$ cat config.mk
export PLATFORM = ihp-sg13g2
export DESIGN_NAME = bean_field_flat
export DESIGN_NICKNAME = d
export VERILOG_FILES = /design/src/rtl/bean_field_if.sv /design/src/rtl/bean_field.sv /design/src/flat_wrapper.sv
export SDC_FILE = /design/constraint.sdc
export NUM_CORES = 1
export LEC_CHECK = 0
export ABC_AREA = 1
export ABC_CLOCK_PERIOD_IN_PS = 3000
export BUFFER_PORTS_ARGS = -buffer_cell sg13g2_buf_2
export CORE_ASPECT_RATIO = 1.1
export CORE_UTILIZATION = 25
export CTS_CLUSTER_DIAMETER = 50
export DETAILED_ROUTE_END_ITERATION = 7
export PLACE_DENSITY = 0.48
export SKIP_CTS_REPAIR_TIMING = 1
export SLEW_MARGIN = 0
export SYNTH_ARGS = -nofsm -noshare
export SYNTH_HDL_FRONTEND = slang
export SYNTH_SLANG_ARGS = --single-unit
$ cat constraint.sdc
create_clock -name clk -period 3 [get_ports clk]
set_input_delay 0.15 -clock clk [delete_from_list [all_inputs] [get_ports clk]]
set_output_delay 0.15 -clock clk [all_outputs]
set_load 0.03 [all_outputs]
$ cat src/rtl/bean_field_if.sv
// bean_field_if: frame/hit inputs, pixel query and bean status outputs of the bean field
interface bean_field_if;
  logic frame_tick;
  logic check_hit;
  logic [9:0] x;
  logic [9:0] y;
  logic bean;
  logic [11:0] bean_rgb;
  logic [2:0] bean_idx;
  logic stopped;
  logic [7:0] passed;
  modport master (
    output frame_tick, check_hit, x, y,
    input bean, bean_rgb, bean_idx, stopped, passed
  );
  modport slave (
    input frame_tick, check_hit, x, y,
    output bean, bean_rgb, bean_idx, stopped, passed
  );
endinterface

$ cat src/rtl/bean_field.sv
// bean_field: scrolling bean obstacles with hit-stop and 1-clk pixel query; BEAN_RANDOM_GAP_EN adds LFSR respawn jitter
module bean_field #(
  parameter int N_BEANS = 3,
  parameter int BEAN_W = 30,
  parameter int BEAN_H = 40,
  parameter int FLOOR_Y = 400,
  parameter int SPEED = 5,
  parameter int INIT_X0 = 250,
  parameter int INIT_GAP = 200,
  parameter int RESPAWN_X = 700,
  parameter int HOLD_FRAMES = 30,
  parameter logic [11:0] BEAN_RGB = 12'h8A3
) (
  input logic clk,
  input logic reset,
  bean_field_if.slave bus
);
  typedef enum logic {RUN, STOP} state_t;
  state_t state, state_n;
  logic [15:0] hold_cnt, hold_n;
  logic signed [10:0] pos [N_BEANS];
  logic signed [10:0] pos_n [N_BEANS];
  logic [N_BEANS-1:0] wrap, hit;
  logic [3:0] wraps;
  logic [8:0] sum;
  logic [7:0] passed;
  logic scroll;
  logic signed [11:0] px;
  logic [2:0] idx;
`ifdef BEAN_RANDOM_GAP_EN
  logic [15:0] lfsr;
  always_ff @(posedge clk)
    lfsr <= reset ? 16'hACE1 : {lfsr[14:0], lfsr[15] ^ lfsr[13] ^ lfsr[12] ^ lfsr[10]};
`endif
  always_comb begin
    state_n = state;
    hold_n = hold_cnt;
    scroll = 1'b0;
    if (bus.check_hit) begin
      state_n = STOP;
      hold_n = 16'(HOLD_FRAMES);
    end else if (state == RUN) begin
      scroll = bus.frame_tick;
    end else if (bus.frame_tick && hold_cnt != 16'd0) begin
      hold_n = hold_cnt - 16'd1;
      state_n = hold_cnt == 16'd1 ? RUN : STOP;
    end
  end
  always_comb begin
    wraps = '0;
    for (int i = 0; i < N_BEANS; i++) begin
      pos_n[i] = pos[i] - 11'(SPEED);
      wrap[i] = pos_n[i] <= 11'sd0;
      wraps = wraps + 4'(wrap[i]);
    end
    for (int i = 0; i < N_BEANS; i++)
      if (wrap[i])
`ifdef BEAN_RANDOM_GAP_EN
        pos_n[i] = 11'(RESPAWN_X) + 11'(lfsr[6:0]) + (wraps > 4'd1 ? 11'(i * BEAN_W * 2) : 11'd0);
`else
        pos_n[i] = 11'(RESPAWN_X + i * BEAN_W * 2);
`endif
    sum = {1'b0, passed} + 9'(wraps);
  end
  assign px = signed'({2'b00, bus.x});
  always_comb begin
    hit = '0;
    idx = '0;
    for (int i = 0; i < N_BEANS; i++)
      hit[i] = px >= 12'(pos[i]) && px < 12'(pos[i]) + 12'(BEAN_W) &&
               bus.y >= 10'(FLOOR_Y - BEAN_H) && bus.y < 10'(FLOOR_Y);
    // descending scan so the lowest hitting index is the one left in idx
    for (int i = N_BEANS - 1; i >= 0; i--)
      if (hit[i]) idx = 3'(i);
  end
  always_ff @(posedge clk) begin
    if (reset) begin
      state <= RUN;
      hold_cnt <= '0;
      passed <= '0;
      for (int i = 0; i < N_BEANS; i++) pos[i] <= 11'(INIT_X0 + i * INIT_GAP);
      bus.bean <= 1'b0;
      bus.bean_rgb <= '0;
      bus.bean_idx <= '0;
    end else begin
      state <= state_n;
      hold_cnt <= hold_n;
      if (scroll) begin
        for (int i = 0; i < N_BEANS; i++) pos[i] <= pos_n[i];
        passed <= sum[8] ? 8'hFF : sum[7:0];
      end
      bus.bean <= |hit;
      bus.bean_rgb <= |hit ? BEAN_RGB : '0;
      bus.bean_idx <= idx;
    end
  end
  assign bus.stopped = state == STOP;
  assign bus.passed = passed;
endmodule

$ cat src/flat_wrapper.sv
// flat-port wrapper written by rule: the top's interface ports become plain ports
module bean_field_flat 
#(
  parameter int N_BEANS = 3,
  parameter int BEAN_W = 30,
  parameter int BEAN_H = 40,
  parameter int FLOOR_Y = 400,
  parameter int SPEED = 5,
  parameter int INIT_X0 = 250,
  parameter int INIT_GAP = 200,
  parameter int RESPAWN_X = 700,
  parameter int HOLD_FRAMES = 30,
  parameter logic [11:0] BEAN_RGB = 12'h8A3
)
  (clk, reset, bus_frame_tick, bus_check_hit, bus_x, bus_y, bus_bean, bus_bean_rgb, bus_bean_idx, bus_stopped, bus_passed);
  bean_field_if bus_i ();
  input logic clk;
  input logic reset;
  input wire logic [$bits(bus_i.frame_tick)-1:0] bus_frame_tick;
  input wire logic [$bits(bus_i.check_hit)-1:0] bus_check_hit;
  input wire logic [$bits(bus_i.x)-1:0] bus_x;
  input wire logic [$bits(bus_i.y)-1:0] bus_y;
  output wire logic [$bits(bus_i.bean)-1:0] bus_bean;
  output wire logic [$bits(bus_i.bean_rgb)-1:0] bus_bean_rgb;
  output wire logic [$bits(bus_i.bean_idx)-1:0] bus_bean_idx;
  output wire logic [$bits(bus_i.stopped)-1:0] bus_stopped;
  output wire logic [$bits(bus_i.passed)-1:0] bus_passed;
  assign bus_i.frame_tick = bus_frame_tick;
  assign bus_i.check_hit = bus_check_hit;
  assign bus_i.x = bus_x;
  assign bus_i.y = bus_y;
  assign bus_bean = bus_i.bean;
  assign bus_bean_rgb = bus_i.bean_rgb;
  assign bus_bean_idx = bus_i.bean_idx;
  assign bus_stopped = bus_i.stopped;
  assign bus_passed = bus_i.passed;
  bean_field #(.N_BEANS(N_BEANS), .BEAN_W(BEAN_W), .BEAN_H(BEAN_H), .FLOOR_Y(FLOOR_Y), .SPEED(SPEED), .INIT_X0(INIT_X0), .INIT_GAP(INIT_GAP), .RESPAWN_X(RESPAWN_X), .HOLD_FRAMES(HOLD_FRAMES), .BEAN_RGB(BEAN_RGB)) u_core (.clk(clk), .reset(reset), .bus(bus_i));
endmodule
$ cat ihp-sg13g2_excerpts/config.mk
# Some lines of ihp-sg13g2/config.mk
# The design's config.mk overrides what is set with ?=.
export DONT_USE_CELLS += \
sg13g2_lgcp_1 \
sg13g2_sighold \
sg13g2_slgcp_1 \
sg13g2_dfrbp_2
export CORE_MARGIN ?= 17.5
export PLACE_DENSITY ?= 0.65
export MIN_ROUTING_LAYER    ?= Metal2
export MAX_ROUTING_LAYER    ?= Metal5
$ cat ihp-sg13g2_excerpts/tech.lef
# Some lines of ihp-sg13g2/lef/sg13g2_tech.lef
LAYER Metal1
  TYPE ROUTING ;
  DIRECTION HORIZONTAL ;
  PITCH 0.42 ;
  WIDTH 0.16 ;
END Metal1
LAYER Metal2
  TYPE ROUTING ;
  DIRECTION VERTICAL ;
  PITCH 0.48 ;
  WIDTH 0.20 ;
END Metal2
LAYER Metal3
  TYPE ROUTING ;
  DIRECTION HORIZONTAL ;
  PITCH 0.42 ;
  WIDTH 0.20 ;
END Metal3
LAYER Metal4
  TYPE ROUTING ;
  DIRECTION VERTICAL ;
  PITCH 0.48 ;
  WIDTH 0.20 ;
END Metal4
LAYER Metal5
  TYPE ROUTING ;
  DIRECTION HORIZONTAL ;
  PITCH 0.42 ;
  WIDTH 0.20 ;
END Metal5
# Some lines of ihp-sg13g2/lef/sg13g2_stdcell.lef
SITE CoreSite
  CLASS CORE ;
  SIZE 0.48 BY 3.78 ;
END CoreSite
$ cat ihp-sg13g2_excerpts/setRC.tcl
# Some lines of ihp-sg13g2/setRC.tcl
# Resistance in kohm and capacitance in pF, per um of wire. Final timing uses extracted values instead.
set_layer_rc -layer Metal2 -resistance 2.53519E-03 -capacitance 1.69121E-04
set_layer_rc -layer Metal3 -resistance 1.54329E-03 -capacitance 1.82832E-04
set_layer_rc -layer Metal4 -resistance 6.31424E-04 -capacitance 1.66454E-04
set_layer_rc -layer Metal5 -resistance 6.84051E-04 -capacitance 8.57431E-05
set_wire_rc -signal -resistance 2.07259E-03 -capacitance 1.73072E-04
set_wire_rc -clock -resistance 2.48603E-03 -capacitance 1.44812E-04
$ cat ihp-sg13g2_excerpts/cells.lib
/* Excerpt of the cell library that the flow read, with its values unchanged. It holds, for a
   selection of cell families, the type with the most total area after synthesis of the first run.
   It also covers part of the worst setup path after synthesis of the first run. Some of that path's
   arcs have their delay table, with only the index points near the path's slews and loads. The
   other tables are samples, cut to their first index points. Other cells, attributes and tables are
   omitted. */
/* ihp-sg13g2/lib/sg13g2_stdcell_typ_1p20V_25C.lib */
library (sg13g2_stdcell_typ_1p20V_25C) {
  delay_model : table_lookup;
  capacitive_load_unit (1,pf);
  leakage_power_unit : "1pW";
  time_unit : "1ns";
  voltage_unit : "1V";
  nom_temperature : 25;
  nom_voltage : 1.2;
  operating_conditions (sg13g2_stdcell_typ_1p20V_25C) {
    process : 1;
    temperature : 25;
    voltage : 1.2;
  }
  lu_table_template (TIMING_DELAY_7x7ds1) {
    variable_1 : input_net_transition;
    variable_2 : total_output_net_capacitance;
  }
  power_lut_template (passive_POWER_7x1ds1) {
    variable_1 : input_transition_time;
  }
  cell (sg13g2_buf_4) {
    area : 14.5152;
    pin (X) {
      direction : "output";
      function : "A";
      max_capacitance : 1.2;
      timing () {
        related_pin : "A";
        timing_sense : positive_unate;
        timing_type : combinational;
        cell_fall (TIMING_DELAY_7x7ds1) {
          index_1 ("0.0186, 0.0966");
          index_2 ("0.001, 0.0936, 0.156");
          values ( \
            "0.0624446, 0.126646, 0.162059", \
            "0.0998451, 0.165055, 0.200625" \
          );
        }
      }
    }
    pin (A) {
      direction : "input";
      capacitance : 0.00370215;
    }
  }
  cell (sg13g2_dfrbpq_1) {
    area : 48.9888;
    cell_leakage_power : 510.516;
    pin (Q) {
      direction : "output";
      function : "IQ";
      max_capacitance : 0.3;
      timing () {
        related_pin : "CLK";
        timing_sense : non_unate;
        timing_type : rising_edge;
        cell_fall (TIMING_DELAY_7x7ds1) {
          index_1 ("0.0186, 0.0966");
          index_2 ("0.001, 0.0234, 0.039");
          values ( \
            "0.154285, 0.209118, 0.243731", \
            "0.191894, 0.246853, 0.281603" \
          );
        }
      }
    }
    pin (CLK) {
      direction : "input";
      capacitance : 0.00276968;
      internal_power () {
        rise_power (passive_POWER_7x1ds1) {
          index_1 ("0.0186, 0.0966");
          values ( \
            "0.0110468, 0.0106605" \
          );
        }
      }
    }
    pin (D) {
      direction : "input";
      capacitance : 0.00141962;
    }
    pin (RESET_B) {
      direction : "input";
      capacitance : 0.00508666;
    }
    ff (IQ,IQN) {
      clear : "RESET_B'";
      clocked_on : "CLK";
      next_state : "D";
    }
  }
  cell (sg13g2_nand2_1) {
    area : 7.2576;
    cell_leakage_power : 81.2456;
    pin (Y) {
      direction : "output";
      function : "!(A*B)";
      max_capacitance : 0.3;
    }
    pin (A) {
      direction : "input";
      capacitance : 0.00288593;
    }
    pin (B) {
      direction : "input";
      capacitance : 0.00297812;
    }
  }
  cell (sg13g2_nand2_2) {
    area : 10.8864;
    pin (Y) {
      direction : "output";
      function : "!(A*B)";
      max_capacitance : 0.6;
      timing () {
        related_pin : "A";
        timing_sense : negative_unate;
        timing_type : combinational;
        cell_rise (TIMING_DELAY_7x7ds1) {
          index_1 ("0.0186, 0.0966, 0.174, 0.3294");
          index_2 ("0.001, 0.0468");
          values ( \
            "0.0204448, 0.0866931", \
            "0.0389719, 0.129352", \
            "0.0479238, 0.162963", \
            "0.0586559, 0.215349" \
          );
        }
        cell_fall (TIMING_DELAY_7x7ds1) {
          index_1 ("0.0186, 0.0966, 0.174");
          index_2 ("0.001, 0.0468");
          values ( \
            "0.027759, 0.128487", \
            "0.0486642, 0.169885", \
            "0.0604594, 0.205843" \
          );
        }
      }
    }
    pin (A) {
      direction : "input";
      capacitance : 0.00559162;
    }
    pin (B) {
      direction : "input";
      capacitance : 0.00571313;
    }
  }
  cell (sg13g2_nor2b_2) {
    area : 12.7008;
    pin (Y) {
      direction : "output";
      function : "!(A+!B_N)";
      max_capacitance : 0.6;
      timing () {
        related_pin : "A";
        timing_sense : negative_unate;
        timing_type : combinational;
        cell_fall (TIMING_DELAY_7x7ds1) {
          index_1 ("0.0186, 0.0966, 0.174");
          index_2 ("0.001, 0.0468");
          values ( \
            "0.0200522, 0.0762119", \
            "0.0392955, 0.122412", \
            "0.0494213, 0.157155" \
          );
        }
      }
    }
    pin (A) {
      direction : "input";
      capacitance : 0.00567165;
    }
    pin (B_N) {
      direction : "input";
      capacitance : 0.00268047;
    }
  }
  cell (sg13g2_o21ai_1) {
    area : 9.072;
    cell_leakage_power : 126.64;
    pin (Y) {
      direction : "output";
      function : "!((A1+A2)*B1)";
      max_capacitance : 0.3;
    }
    pin (A1) {
      direction : "input";
      capacitance : 0.00337155;
    }
    pin (A2) {
      direction : "input";
      capacitance : 0.0033406;
    }
    pin (B1) {
      direction : "input";
      capacitance : 0.00320963;
    }
  }
}
-- The excerpt's cells in the synthesized netlist of the first run
- cells by type (cell type ; count ; total area (µm²)):
    dfrbpq_1 ; 61 ; 2988.3
    nand2_1 ; 93 ; 675.0
    o21ai_1 ; 64 ; 580.6
    nand2_2 ; 12 ; 130.6
    buf_4 ; 3 ; 43.5
    nor2b_2 ; 2 ; 25.4
    types not in the excerpt (29) ; 413 ; 3703.4
    total ; 648 ; 8146.9

-- Cell delays on the worst setup path before layout of the first run
Ideal clock, no wire load.
- path type: flip-flop to flip-flop
- clock arrival at the launching flip-flop: 0.0000 ns
- arc by arc (cell type ; arc ; transitions ; slew at the input (ns) ; load capacitance (pF) ; arc delay (ns) ; arrival at the output (ns)):
    dfrbpq_1 ; CLK->Q ; rise->fall ; 0.0000 ; 0.0168 ; 0.1839 ; 0.1839
    buf_16 ; A->X ; fall->fall ; 0.0597 ; 0.0312 ; 0.0880 ; 0.2719
    nor2_2 ; B->Y ; fall->rise ; 0.0232 ; 0.0088 ; 0.0562 ; 0.3281
    nor2b_2 ; A->Y ; rise->fall ; 0.0574 ; 0.0158 ; 0.0521 ; 0.3802
    nor3_2 ; C->Y ; fall->rise ; 0.0425 ; 0.0162 ; 0.1227 ; 0.5030
    nand3_1 ; A->Y ; rise->fall ; 0.1383 ; 0.0182 ; 0.1991 ; 0.7021
    nor2_2 ; B->Y ; fall->rise ; 0.1816 ; 0.0058 ; 0.0847 ; 0.7868
    nand3_1 ; A->Y ; rise->fall ; 0.0695 ; 0.0084 ; 0.1078 ; 0.8945
    nand2_2 ; A->Y ; fall->rise ; 0.0990 ; 0.0090 ; 0.0551 ; 0.9496
    nand3_1 ; B->Y ; rise->fall ; 0.0436 ; 0.0036 ; 0.0773 ; 1.0270
    buf_4 ; A->X ; fall->fall ; 0.0583 ; 0.0209 ; 0.0954 ; 1.1224
    nand2_2 ; B->Y ; fall->rise ; 0.0321 ; 0.0120 ; 0.0454 ; 1.1678
    nand2_1 ; B->Y ; rise->fall ; 0.0458 ; 0.0028 ; 0.0517 ; 1.2194
    nand2_1 ; A->Y ; fall->rise ; 0.0369 ; 0.0057 ; 0.0421 ; 1.2615
    nand2_2 ; A->Y ; rise->fall ; 0.0398 ; 0.0106 ; 0.0557 ; 1.3172
    nor2b_2 ; A->Y ; fall->rise ; 0.0470 ; 0.0116 ; 0.0710 ; 1.3882
    nand2_2 ; B->Y ; rise->fall ; 0.0698 ; 0.0055 ; 0.0598 ; 1.4480
    nand2_2 ; A->Y ; fall->rise ; 0.0483 ; 0.0117 ; 0.0452 ; 1.4932
    nand2_2 ; A->Y ; rise->fall ; 0.0450 ; 0.0136 ; 0.0646 ; 1.5577
    nor2_2 ; B->Y ; fall->rise ; 0.0575 ; 0.0208 ; 0.1076 ; 1.6653
    nand2_2 ; A->Y ; rise->fall ; 0.1065 ; 0.0085 ; 0.0705 ; 1.7359
    nor2_2 ; B->Y ; fall->rise ; 0.0526 ; 0.0058 ; 0.0557 ; 1.7916
    nor3_2 ; B->Y ; rise->fall ; 0.0525 ; 0.0014 ; 0.0383 ; 1.8299
- arrival time: 1.8299 ns
- data required time: 2.8748 ns
- path slack: 1.0448 ns

==> results of run 1 <==
layer usage:
metal   vias up  global-route usage  wire length (um)
Metal1     2322                   -                 -
Metal5        -                   0                 0
Metal3       45              0.0765              6760
Metal2     1730               0.131              9700
Metal4        0                   0               367
critical path: stages, from the launching register on:
cell and delay [ns]:
dfrbpq_1 0.25, nand2_1 0.11, nand3_1 0.24, nor4_2 0.22, nand4_1 0.27, xnor2_1 0.19
nand2_2 0.17, nand2_2 0.08, nand2_1 0.06, nand2_1 0.05, nand2_2 0.07, nor2b_2 0.08
nand2_2 0.06, nand2_2 0.05, nand2_2 0.07, nor2_2 0.13, a21oi_1 0.11, nor3_2 0.07
cells in the mapped netlist (5+ instances only):
| library cell | instances | area share |
|---|---|---|
| nand2b_1 | 20 | 0.022 |
| o21ai_1 | 64 | 0.071 |
| a22oi_1 | 42 | 0.056 |
| nor2_2 | 8 | 0.011 |
| a21o_1 | 5 | 0.0078 |
| nor2_1 | 62 | 0.055 |
| nor3_1 | 14 | 0.016 |
| nand4_1 | 12 | 0.016 |
| dfrbpq_1 | 61 | 0.37 |
| nand3_1 | 27 | 0.030 |
| a21oi_1 | 44 | 0.049 |
| inv_1 | 80 | 0.053 |
| buf_1 | 32 | 0.029 |
| xnor2_1 | 34 | 0.061 |
| nor2b_1 | 7 | 0.0078 |
| nand2_1 | 93 | 0.083 |
| nand2_2 | 12 | 0.016 |
area by class of cell:
class,count,area share
flip-flops and latches,61,0.315
inverters,82,0.0474
tie cells,69,0.0528
multi-input cells,463,0.457
repair buffers,52,0.0469
clock buffers,17,0.0790
clock inverters,3,0.00172
kinds of logic after synthesis:
| group | Yosys count |
|---|---|
| simple gates | 271 |
| compound gates | 157 |
| buf+inv | 122 |
| flops | 61 |
| xor+xnor | 35 |
| other cells | 2 |
registers in the layout, indices dropped and copies added (netlist names):
name and count:
u_core.pos 33, u_core.hold_cnt 16, u_core.bus.passed 8, u_core.bus.bean_idx 2, u_core.bus.bean_rgb 1, u_core.bus.stopped 1
path summary, 6_finish.rpt:
| check | start | endpoint | slack (ns) | cells past startpoint |
|---|---|---|---|---|
| max | u_core.pos[0][1] | u_core.bus.passed[6] | 0.59 | 17 |
| min | reset | u_core.hold_cnt[2] | 0.04 | 2 |
| max reg2reg | u_core.pos[0][1] | u_core.bus.passed[6] | 0.59 | 17 |
| min reg2reg | u_core.hold_cnt[12] | u_core.hold_cnt[12] | 0.30 | 2 |
where the power goes:
group / internal [uW] / total, uW / switching (uW)
sequential: 1120 / 1150 / 28.0
clock: 799 / 1120 / 319
combinational: 81.5 / 228 / 146
per-stage QoR:
stage / setup WS [ns] / instances / util / hold WS (ns) / area [sq um]
after global routing: 0.274 / 747 / 0.298 / 0.0286 / 9490
after global placement: 0.645 / 727 / 0.274 / 0.295 / 8720
after floorplan: 1.04 / 715 / - / 0.272 / 8630
after CTS: 0.600 / 747 / 0.298 / 0.0254 / 9490
after detailed placement: 0.611 / 727 / 0.274 / 0.295 / 8720
final: 0.590 / 747 / 0.298 / 0.0418 / 9490
==> impl_metrics.ini, run 1 <==
[detailed_routing]
routed_wl_mm = 16.8
route.detailed.drc = 0
drt-wirelength-per-cell_um = 22.5
viasPerCell = 5.48
drtIter0Drc = 214
dr.pass1.iters = 4
num_vias = 4097
postRouteAntennaNets = 0

[timing]
drv_fanout = 1
rsz0062_at_grt = no
slew_viol_final = 0
hold_viol_final = 0
clock_skew_ns = 0.00391
finalSetupViolations = 0
slew_headroom = 0.879
min_period_ns = 2.41
tightest_slew_ns = 0.304
period_share = 0.803
setup_tns_ns = 0
maxClockFrequency_mhz = 415

[cells_and_area]
seq_area_sq_um = 2990
fin_nets = 770
layout_commonest_cell = nand2_1
antenna_cells = 0
fillers = 2221
synthToLayoutAreaGrowth_pct = 16.4
multi_input_area_sq_um = 4340
mostFrequentLayoutCells = 93 x nand2_1, 83 x inv_1, 64 x o21ai_1, 62 x nor2_1
layout-drive-gt1-share = 0.111

[floorplan]
rows = 49
start_util = 0.256
die_w_um = 207
core-area_sq_um = 31800
die_area_sq_um = 46500
die_h_um = 224
well_tap_count = 0
io_pins = 49

[synth]
synth_ff_type = dfrbpq_1
synth-seq-area-share = 0.367
synth_comb_area_leader = simple AND/OR/NAND/NOR gates
synthDistinctLibCells = 35
synth_cells = 648
ys_warn_count = 1
syn-cell-area_sq_um = 8150
synth-simple-area-share = 0.282
synth-compound-area-share = 0.188
ys_ff_latch = 61
synthMuxAreaShare = 0
synthXorXnorAreaFrac = 0.0624
syn_area_per_cell_sq_um = 12.6

[setup_path]
crit_type = flop to flop
cp-start-kind = flop
required_ns = 3.17
crit_fanout = 8
end_kind = flop
critPathArrivalTime_ns = 2.58

[clock_network]
clk_latency_ns = 0.29
clk_transition_reported_paths_ns = 0.03
cts_buffer_depth = 2
cts_made_buffers = 17
cts_tree = done
cts.sinks = 61
cts-root-buf = buf_8
htree_levels = 4

[placement]
portBuffers = 37
place.gp.congestion = 0.490
hpwlAfterDp_mm = 13.3

[power_and_ir_drop]
fin_total_pwr_uw = 2500
power_density_nw_per_um2 = 263
power_leakage_uw = 1.43
vdd_drop_max_mv = 4.26

[global_routing]
grt_max_degree = 17
antenna_found_initial = 0
grt_pass1_vias = 4084
grt_usage = 0.0507
grt_pass1_wl_mm = 26.6
gr-total-overflow = 0

[hold_path]
hold_path_class = input port to flop

[outcome]
violations = max-fanout violations
status = finished, violations left

[job]
cap_violations = 0
Power figures use the tool's default switching activity.
==> run 2, diff against run 1 <==
--- a/config.mk
+++ b/config.mk
@@ -6,13 +6,13 @@
 export NUM_CORES = 1
 export LEC_CHECK = 0
 export ABC_AREA = 1
-export ABC_CLOCK_PERIOD_IN_PS = 3000
+export ABC_CLOCK_PERIOD_IN_PS = 2000
 export BUFFER_PORTS_ARGS = -buffer_cell sg13g2_buf_2
 export CORE_ASPECT_RATIO = 1.1
 export CORE_UTILIZATION = 25
 export CTS_CLUSTER_DIAMETER = 50
 export DETAILED_ROUTE_END_ITERATION = 7
-export PLACE_DENSITY = 0.48
+export PLACE_DENSITY = 0.49
 export SKIP_CTS_REPAIR_TIMING = 1
 export SLEW_MARGIN = 0
 export SYNTH_ARGS = -nofsm -noshare
==> constraint.sdc (replaced) <==
create_clock -name clk -period 2 [get_ports clk]
set_input_delay 0.1 -clock clk [delete_from_list [all_inputs] [get_ports clk]]
set_output_delay 0.1 -clock clk [all_outputs]
set_load 0.03 [all_outputs]
==> impl_metrics.ini, run 2 (synthesis results as in run 1) <==
[floorplan]
well_tap_count = 0
io_pins = 49
start_util = 0.256
core-area_sq_um = 31800
rows = 49
die_h_um = 224
die_area_sq_um = 46500
die_w_um = 207

[cells_and_area]
fin_area_sq_um = 9960
largest_reg_flops = 33
synthToLayoutAreaGrowth_pct = 22.2
layout-drive-gt1-share = 0.125
final_util = 0.313
mostFrequentLayoutCells = 88 x nand2_1, 83 x inv_1, 64 x o21ai_1, 64 x buf_1
fin_nets = 823
largest_registers = u_core.pos: 33 flops, u_core.hold_cnt: 16 flops, u_core.bus.passed: 8 flops
antenna_cells = 0
largest-register = u_core.pos
layout_commonest_cell = nand2_1

[setup_path]
crit_fanout = 5
critPathArrivalTime_ns = 2.14
cp-start-kind = flop
crit_type = flop to flop
end_kind = flop
r2r_slack_ns = 0.03
required_ns = 2.18

[timing]
tightest_slew_ns = 0.286
slew_viol_final = 0
finalSetupViolations = 0
drv_fanout = 1
slew_headroom = 0.886
period_share = 0.983
whs_ns = 0.0543
rsz0062_at_grt = yes
maxClockFrequency_mhz = 509
setup_tns_ns = 0
hold_viol_final = 0
min_period_ns = 1.97
clock_skew_ns = 0.00972

[detailed_routing]
num_vias = 4265
drt-wirelength-per-cell_um = 21.5
dr.pass1.iters = 4
routed_wl_mm = 17.2
viasPerCell = 5.33
drtIter0Drc = 227
postRouteAntennaNets = 0
route.detailed.drc = 0

[placement]
place.gp.congestion = 0.479
portBuffers = 37
postPlaceCellArea_sq_um = 9010
hpwlAfterDp_mm = 13.8

[clock_network]
cts_buffer_depth = 2
cts_made_buffers = 17
cts-root-buf = buf_8
cts_tree = done
clk_latency_ns = 0.30
clk_transition_reported_paths_ns = 0.03
htree_levels = 4
cts.sinks = 61

[power_and_ir_drop]
vdd_drop_max_mv = 10.2
power_density_nw_per_um2 = 378
power_leakage_uw = 1.40
fin_total_pwr_uw = 3770

[global_routing]
grt_usage = 0.0524
gr-total-overflow = 0
antenna_found_initial = 0
grt_pass1_vias = 4324
grt_pass1_wl_mm = 27.6
grt_max_degree = 17

[outcome]
violations = max-fanout violations
status = finished, violations left

[job]
cap_violations = 0

[hold_path]
hold_path_class = input port to flop
## run 2: changes by cell type in the layout (fill, tap and decap cells not counted), moves of 2 or more
cell,previous run,this run
a21oi_1,44,41
a21oi_2,1,4
buf_1,15,64
buf_2,37,39
nand2_1,93,88
nand2_2,12,17
nor2_1,62,60
nor2_2,8,10
nor3_1,14,11
nor3_2,3,6
## run 2: layout make-up
cell class              count  area [sq um]
clock inverters             3          16.3
clock buffers              17           749
tie cells                  69           501
repair buffers            105           849
flip-flops and latches     61          2990
fillers                  2203         21900
inverters                  82           450
multi-input cells         463          4410
## run 2: final timing paths
kind                                to           startpoint  depth (start not counted)
setup / recovery  u_core.bus.passed[6]     u_core.pos[0][2]                         19
hold / removal      u_core.hold_cnt[2]        bus_check_hit                          3
hold reg to reg    u_core.hold_cnt[10]  u_core.hold_cnt[10]                          2
setup reg to reg  u_core.bus.passed[6]     u_core.pos[0][2]                         19
## run 2: critical path, stage by stage (launching register included)
cell      delay (ns)
dfrbpq_1        0.18
nand2_1         0.05
nand3_1         0.08
buf_4           0.10
nor4_2          0.12
nand4_1         0.16
buf_2           0.12
xnor2_1         0.13
nand2_2         0.09
nand2_2         0.06
inv_2           0.03
a21oi_2         0.07
xnor2_1         0.13
nand2_2         0.07
nand2_2         0.05
nand2_2         0.07
nor2_2          0.14
nand2_2         0.09
nor2_2          0.06
nor3_2          0.04
## run 2: power by group
group          total [uW]  switching, uW  internal (uW)
combinational         389            246            143
clock                1680            478           1200
sequential           1700           21.6           1680
## run 2: layer usage
layer / wire [um] / vias to the layer above / GRT usage / part of all wire
Metal1: - / 2418 / - / -
Metal2: 9780 / 1803 / 0.136 / 0.57
Metal3: 6920 / 44 / 0.0784 / 0.40
Metal4: 516 / 0 / 0 / 0.030
Metal5: 0 / - / 0 / 0
## run 2: stage by stage
step | cells | setup slack, ns
floorplan | 715 | 0.0449
global placement | 767 | -0.00827
detailed placement | 767 | -0.00624
CTS | 787 | -0.0148
global route | 800 | -0.130
finish | 800 | 0.0343
==> run 3, diff against run 2 <==
--- a/config.mk
+++ b/config.mk
@@ -6,13 +6,14 @@
 export NUM_CORES = 1
 export LEC_CHECK = 0
 export ABC_AREA = 1
-export ABC_CLOCK_PERIOD_IN_PS = 2000
+export ABC_CLOCK_PERIOD_IN_PS = 1950
 export BUFFER_PORTS_ARGS = -buffer_cell sg13g2_buf_2
 export CORE_ASPECT_RATIO = 1.1
 export CORE_UTILIZATION = 25
 export CTS_CLUSTER_DIAMETER = 50
 export DETAILED_ROUTE_END_ITERATION = 7
-export PLACE_DENSITY = 0.49
+export PLACE_DENSITY = 0.48
+export SETUP_SLACK_MARGIN = 0.15
 export SKIP_CTS_REPAIR_TIMING = 1
 export SLEW_MARGIN = 0
 export SYNTH_ARGS = -nofsm -noshare
==> constraint.sdc (replaced) <==
create_clock -name clk -period 1.95 [get_ports clk]
set_input_delay 0.0975 -clock clk [delete_from_list [all_inputs] [get_ports clk]]
set_output_delay 0.0975 -clock clk [all_outputs]
set_load 0.01 [all_outputs]
==> impl_metrics.ini, run 3 (synthesis results as in run 1) <==
[outcome]
status = finished, violations left
violations = max-fanout violations

[cells_and_area]
antenna_cells = 0
largest-register = u_core.pos
synthToLayoutAreaGrowth_pct = 25.7
largest_registers = u_core.pos: 33 flops, u_core.hold_cnt: 16 flops, u_core.bus.passed: 8 flops
layout_commonest_cell = nand2_1
largest_reg_flops = 33
fin_nets = 840
fillers = 2204
layout-drive-gt1-share = 0.146
mostFrequentLayoutCells = 87 x nand2_1, 84 x buf_1, 83 x inv_1, 64 x o21ai_1, 61 x tiehi
multi_input_area_sq_um = 4450
seq_area_sq_um = 2990

[timing]
timing.final.ws_setup_ns = 0.00639
slew_viol_final = 0
slew_headroom = 0.893
hold_viol_final = 0
clock_skew_ns = 0.00637
drv_fanout = 1
finalSetupViolations = 0
min_period_ns = 1.94
period_share = 0.997
rsz0062_at_grt = yes
maxClockFrequency_mhz = 515
tightest_slew_ns = 0.269

[power_and_ir_drop]
switching_share = 0.202
power.switching_uw = 805
vdd_drop_max_mv = 5.43
p_clk_frac = 0.459
power_frac_comb = 0.103
internal_power_uw = 3180
power_density_nw_per_um2 = 389
p_seq_frac = 0.438
power_leakage_uw = 1.38
fin_total_pwr_uw = 3990

[hold_path]
hold_path_class = input port to flop

[detailed_routing]
drt-wirelength-per-cell_um = 21.7
drtIter0Drc = 270
route.detailed.drc = 0
num_vias = 4358
postRouteAntennaNets = 0
routed_wl_mm = 18.0
viasPerCell = 5.26
dr.pass1.iters = 4

[setup_path]
cp-start-kind = flop
crit_fanout = 5
critPathArrivalTime_ns = 2.12
crit_type = flop to flop
crit_top_cell = nand2_2
required_ns = 2.13
end_kind = flop
cpPeakStageDelay_ns = 0.18
crit_chain = o21ai_1 -> nand2_2 -> nor2_2 -> nand2_2 -> nor2_2 -> nand2_2 -> nor2_2 -> nand2_1 -> nand2_1 -> nand3_1 -> nand3_1 -> nand2_2 -> nor2b_2 -> nand2_2 -> nand2_2 -> nand2_2 -> nor2_2 -> nand2_1 -> nand2_1 -> a21oi_1
slowest_stage = dfrbpq_1
r2r_slack_ns = 0.006

[global_routing]
gr-total-overflow = 0
grt_usage = 0.0538
antenna_found_initial = 0
grt_pass1_vias = 4348
grt_pass1_wl_mm = 28.1
grt_max_degree = 17

[clock_network]
htree_levels = 4
clk_transition_reported_paths_ns = 0.03
cts_buffer_depth = 2
cts_tree = done
cts-root-buf = buf_8
clk_latency_ns = 0.30
cts_made_buffers = 17
cts.sinks = 61

[job]
cap_violations = 0

[placement]
hpwlAfterDp_mm = 14.0
dpl_worst_slack_ns = 0.00211
portBuffers = 37
place.gp.congestion = 0.492

[floorplan]
rows = 49
die_h_um = 224
die_w_um = 207
well_tap_count = 0
die_area_sq_um = 46500
start_util = 0.256
core-area_sq_um = 31800
io_pins = 49
[run 3: cell count changes in the layout (fill, tap and decap cells not counted), sizes merged]
cell	change
buf	+29
[run 3: through the flow]
step | hold WS (ns) | instances | TNS (ns) | utilization | area (sq um)
final | 0.0548 | 829 | 0 | 0.322 | 10200
after global routing | 0.0462 | 829 | -1.25 | 0.322 | 10200
after CTS | -0.0386 | 813 | -0.0137 | 0.313 | 9980
after detailed placement | 0.289 | 781 | 0 | 0.287 | 9120
after global placement | 0.286 | 781 | 0 | 0.287 | 9120
after floorplan | 0.221 | 715 | 0 | - | 8640
[run 3: layer usage]
metal | track usage | up-vias | routed length (um)
Metal1 | - | 2474 | -
Metal4 | 0.000929 | 0 | 467
Metal5 | 0 | - | 0
Metal3 | 0.0777 | 50 | 7140
Metal2 | 0.142 | 1834 | 10400
[run 3: worst max-delay path: cells and delay by family, from the launching register on]
family,cells,cell delay (ns)
DFF,1,0.18
and+or+nand+nor,18,1.42
AOI/OAI and AO/OA,2,0.22
[run 3: worst paths after layout]
check,cells past startpoint,start,to
worst max-delay path,20,u_core.pos[0][23],u_core.bus.passed[5]
worst max register to register,20,u_core.pos[0][23],u_core.bus.passed[5]
worst min-delay path,3,bus_check_hit,u_core.hold_cnt[2]
worst min register to register,2,u_core.hold_cnt[10],u_core.hold_cnt[10]
[run 3: final cells by class]
type | instances | share of cell area
tie cells | 69 | 0.0489
clock buffers | 29 | 0.0817
flip-flops and latches | 61 | 0.292
clock inverters | 3 | 0.00159
multi-input cells | 463 | 0.434
inverters | 82 | 0.0439
repair buffers | 122 | 0.0980
[run 3: power by group through the flow]
stage / Sequential [uW] / Clock [uW] / Combinational (uW)
final: 1750 / 1830 / 411
after global routing: 1750 / 1940 / 470
after CTS: 1750 / 1870 / 394
after floorplan: 1750 / 0 / 292
after detailed placement: 1760 / 0 / 392
after global placement: 1760 / 0 / 392
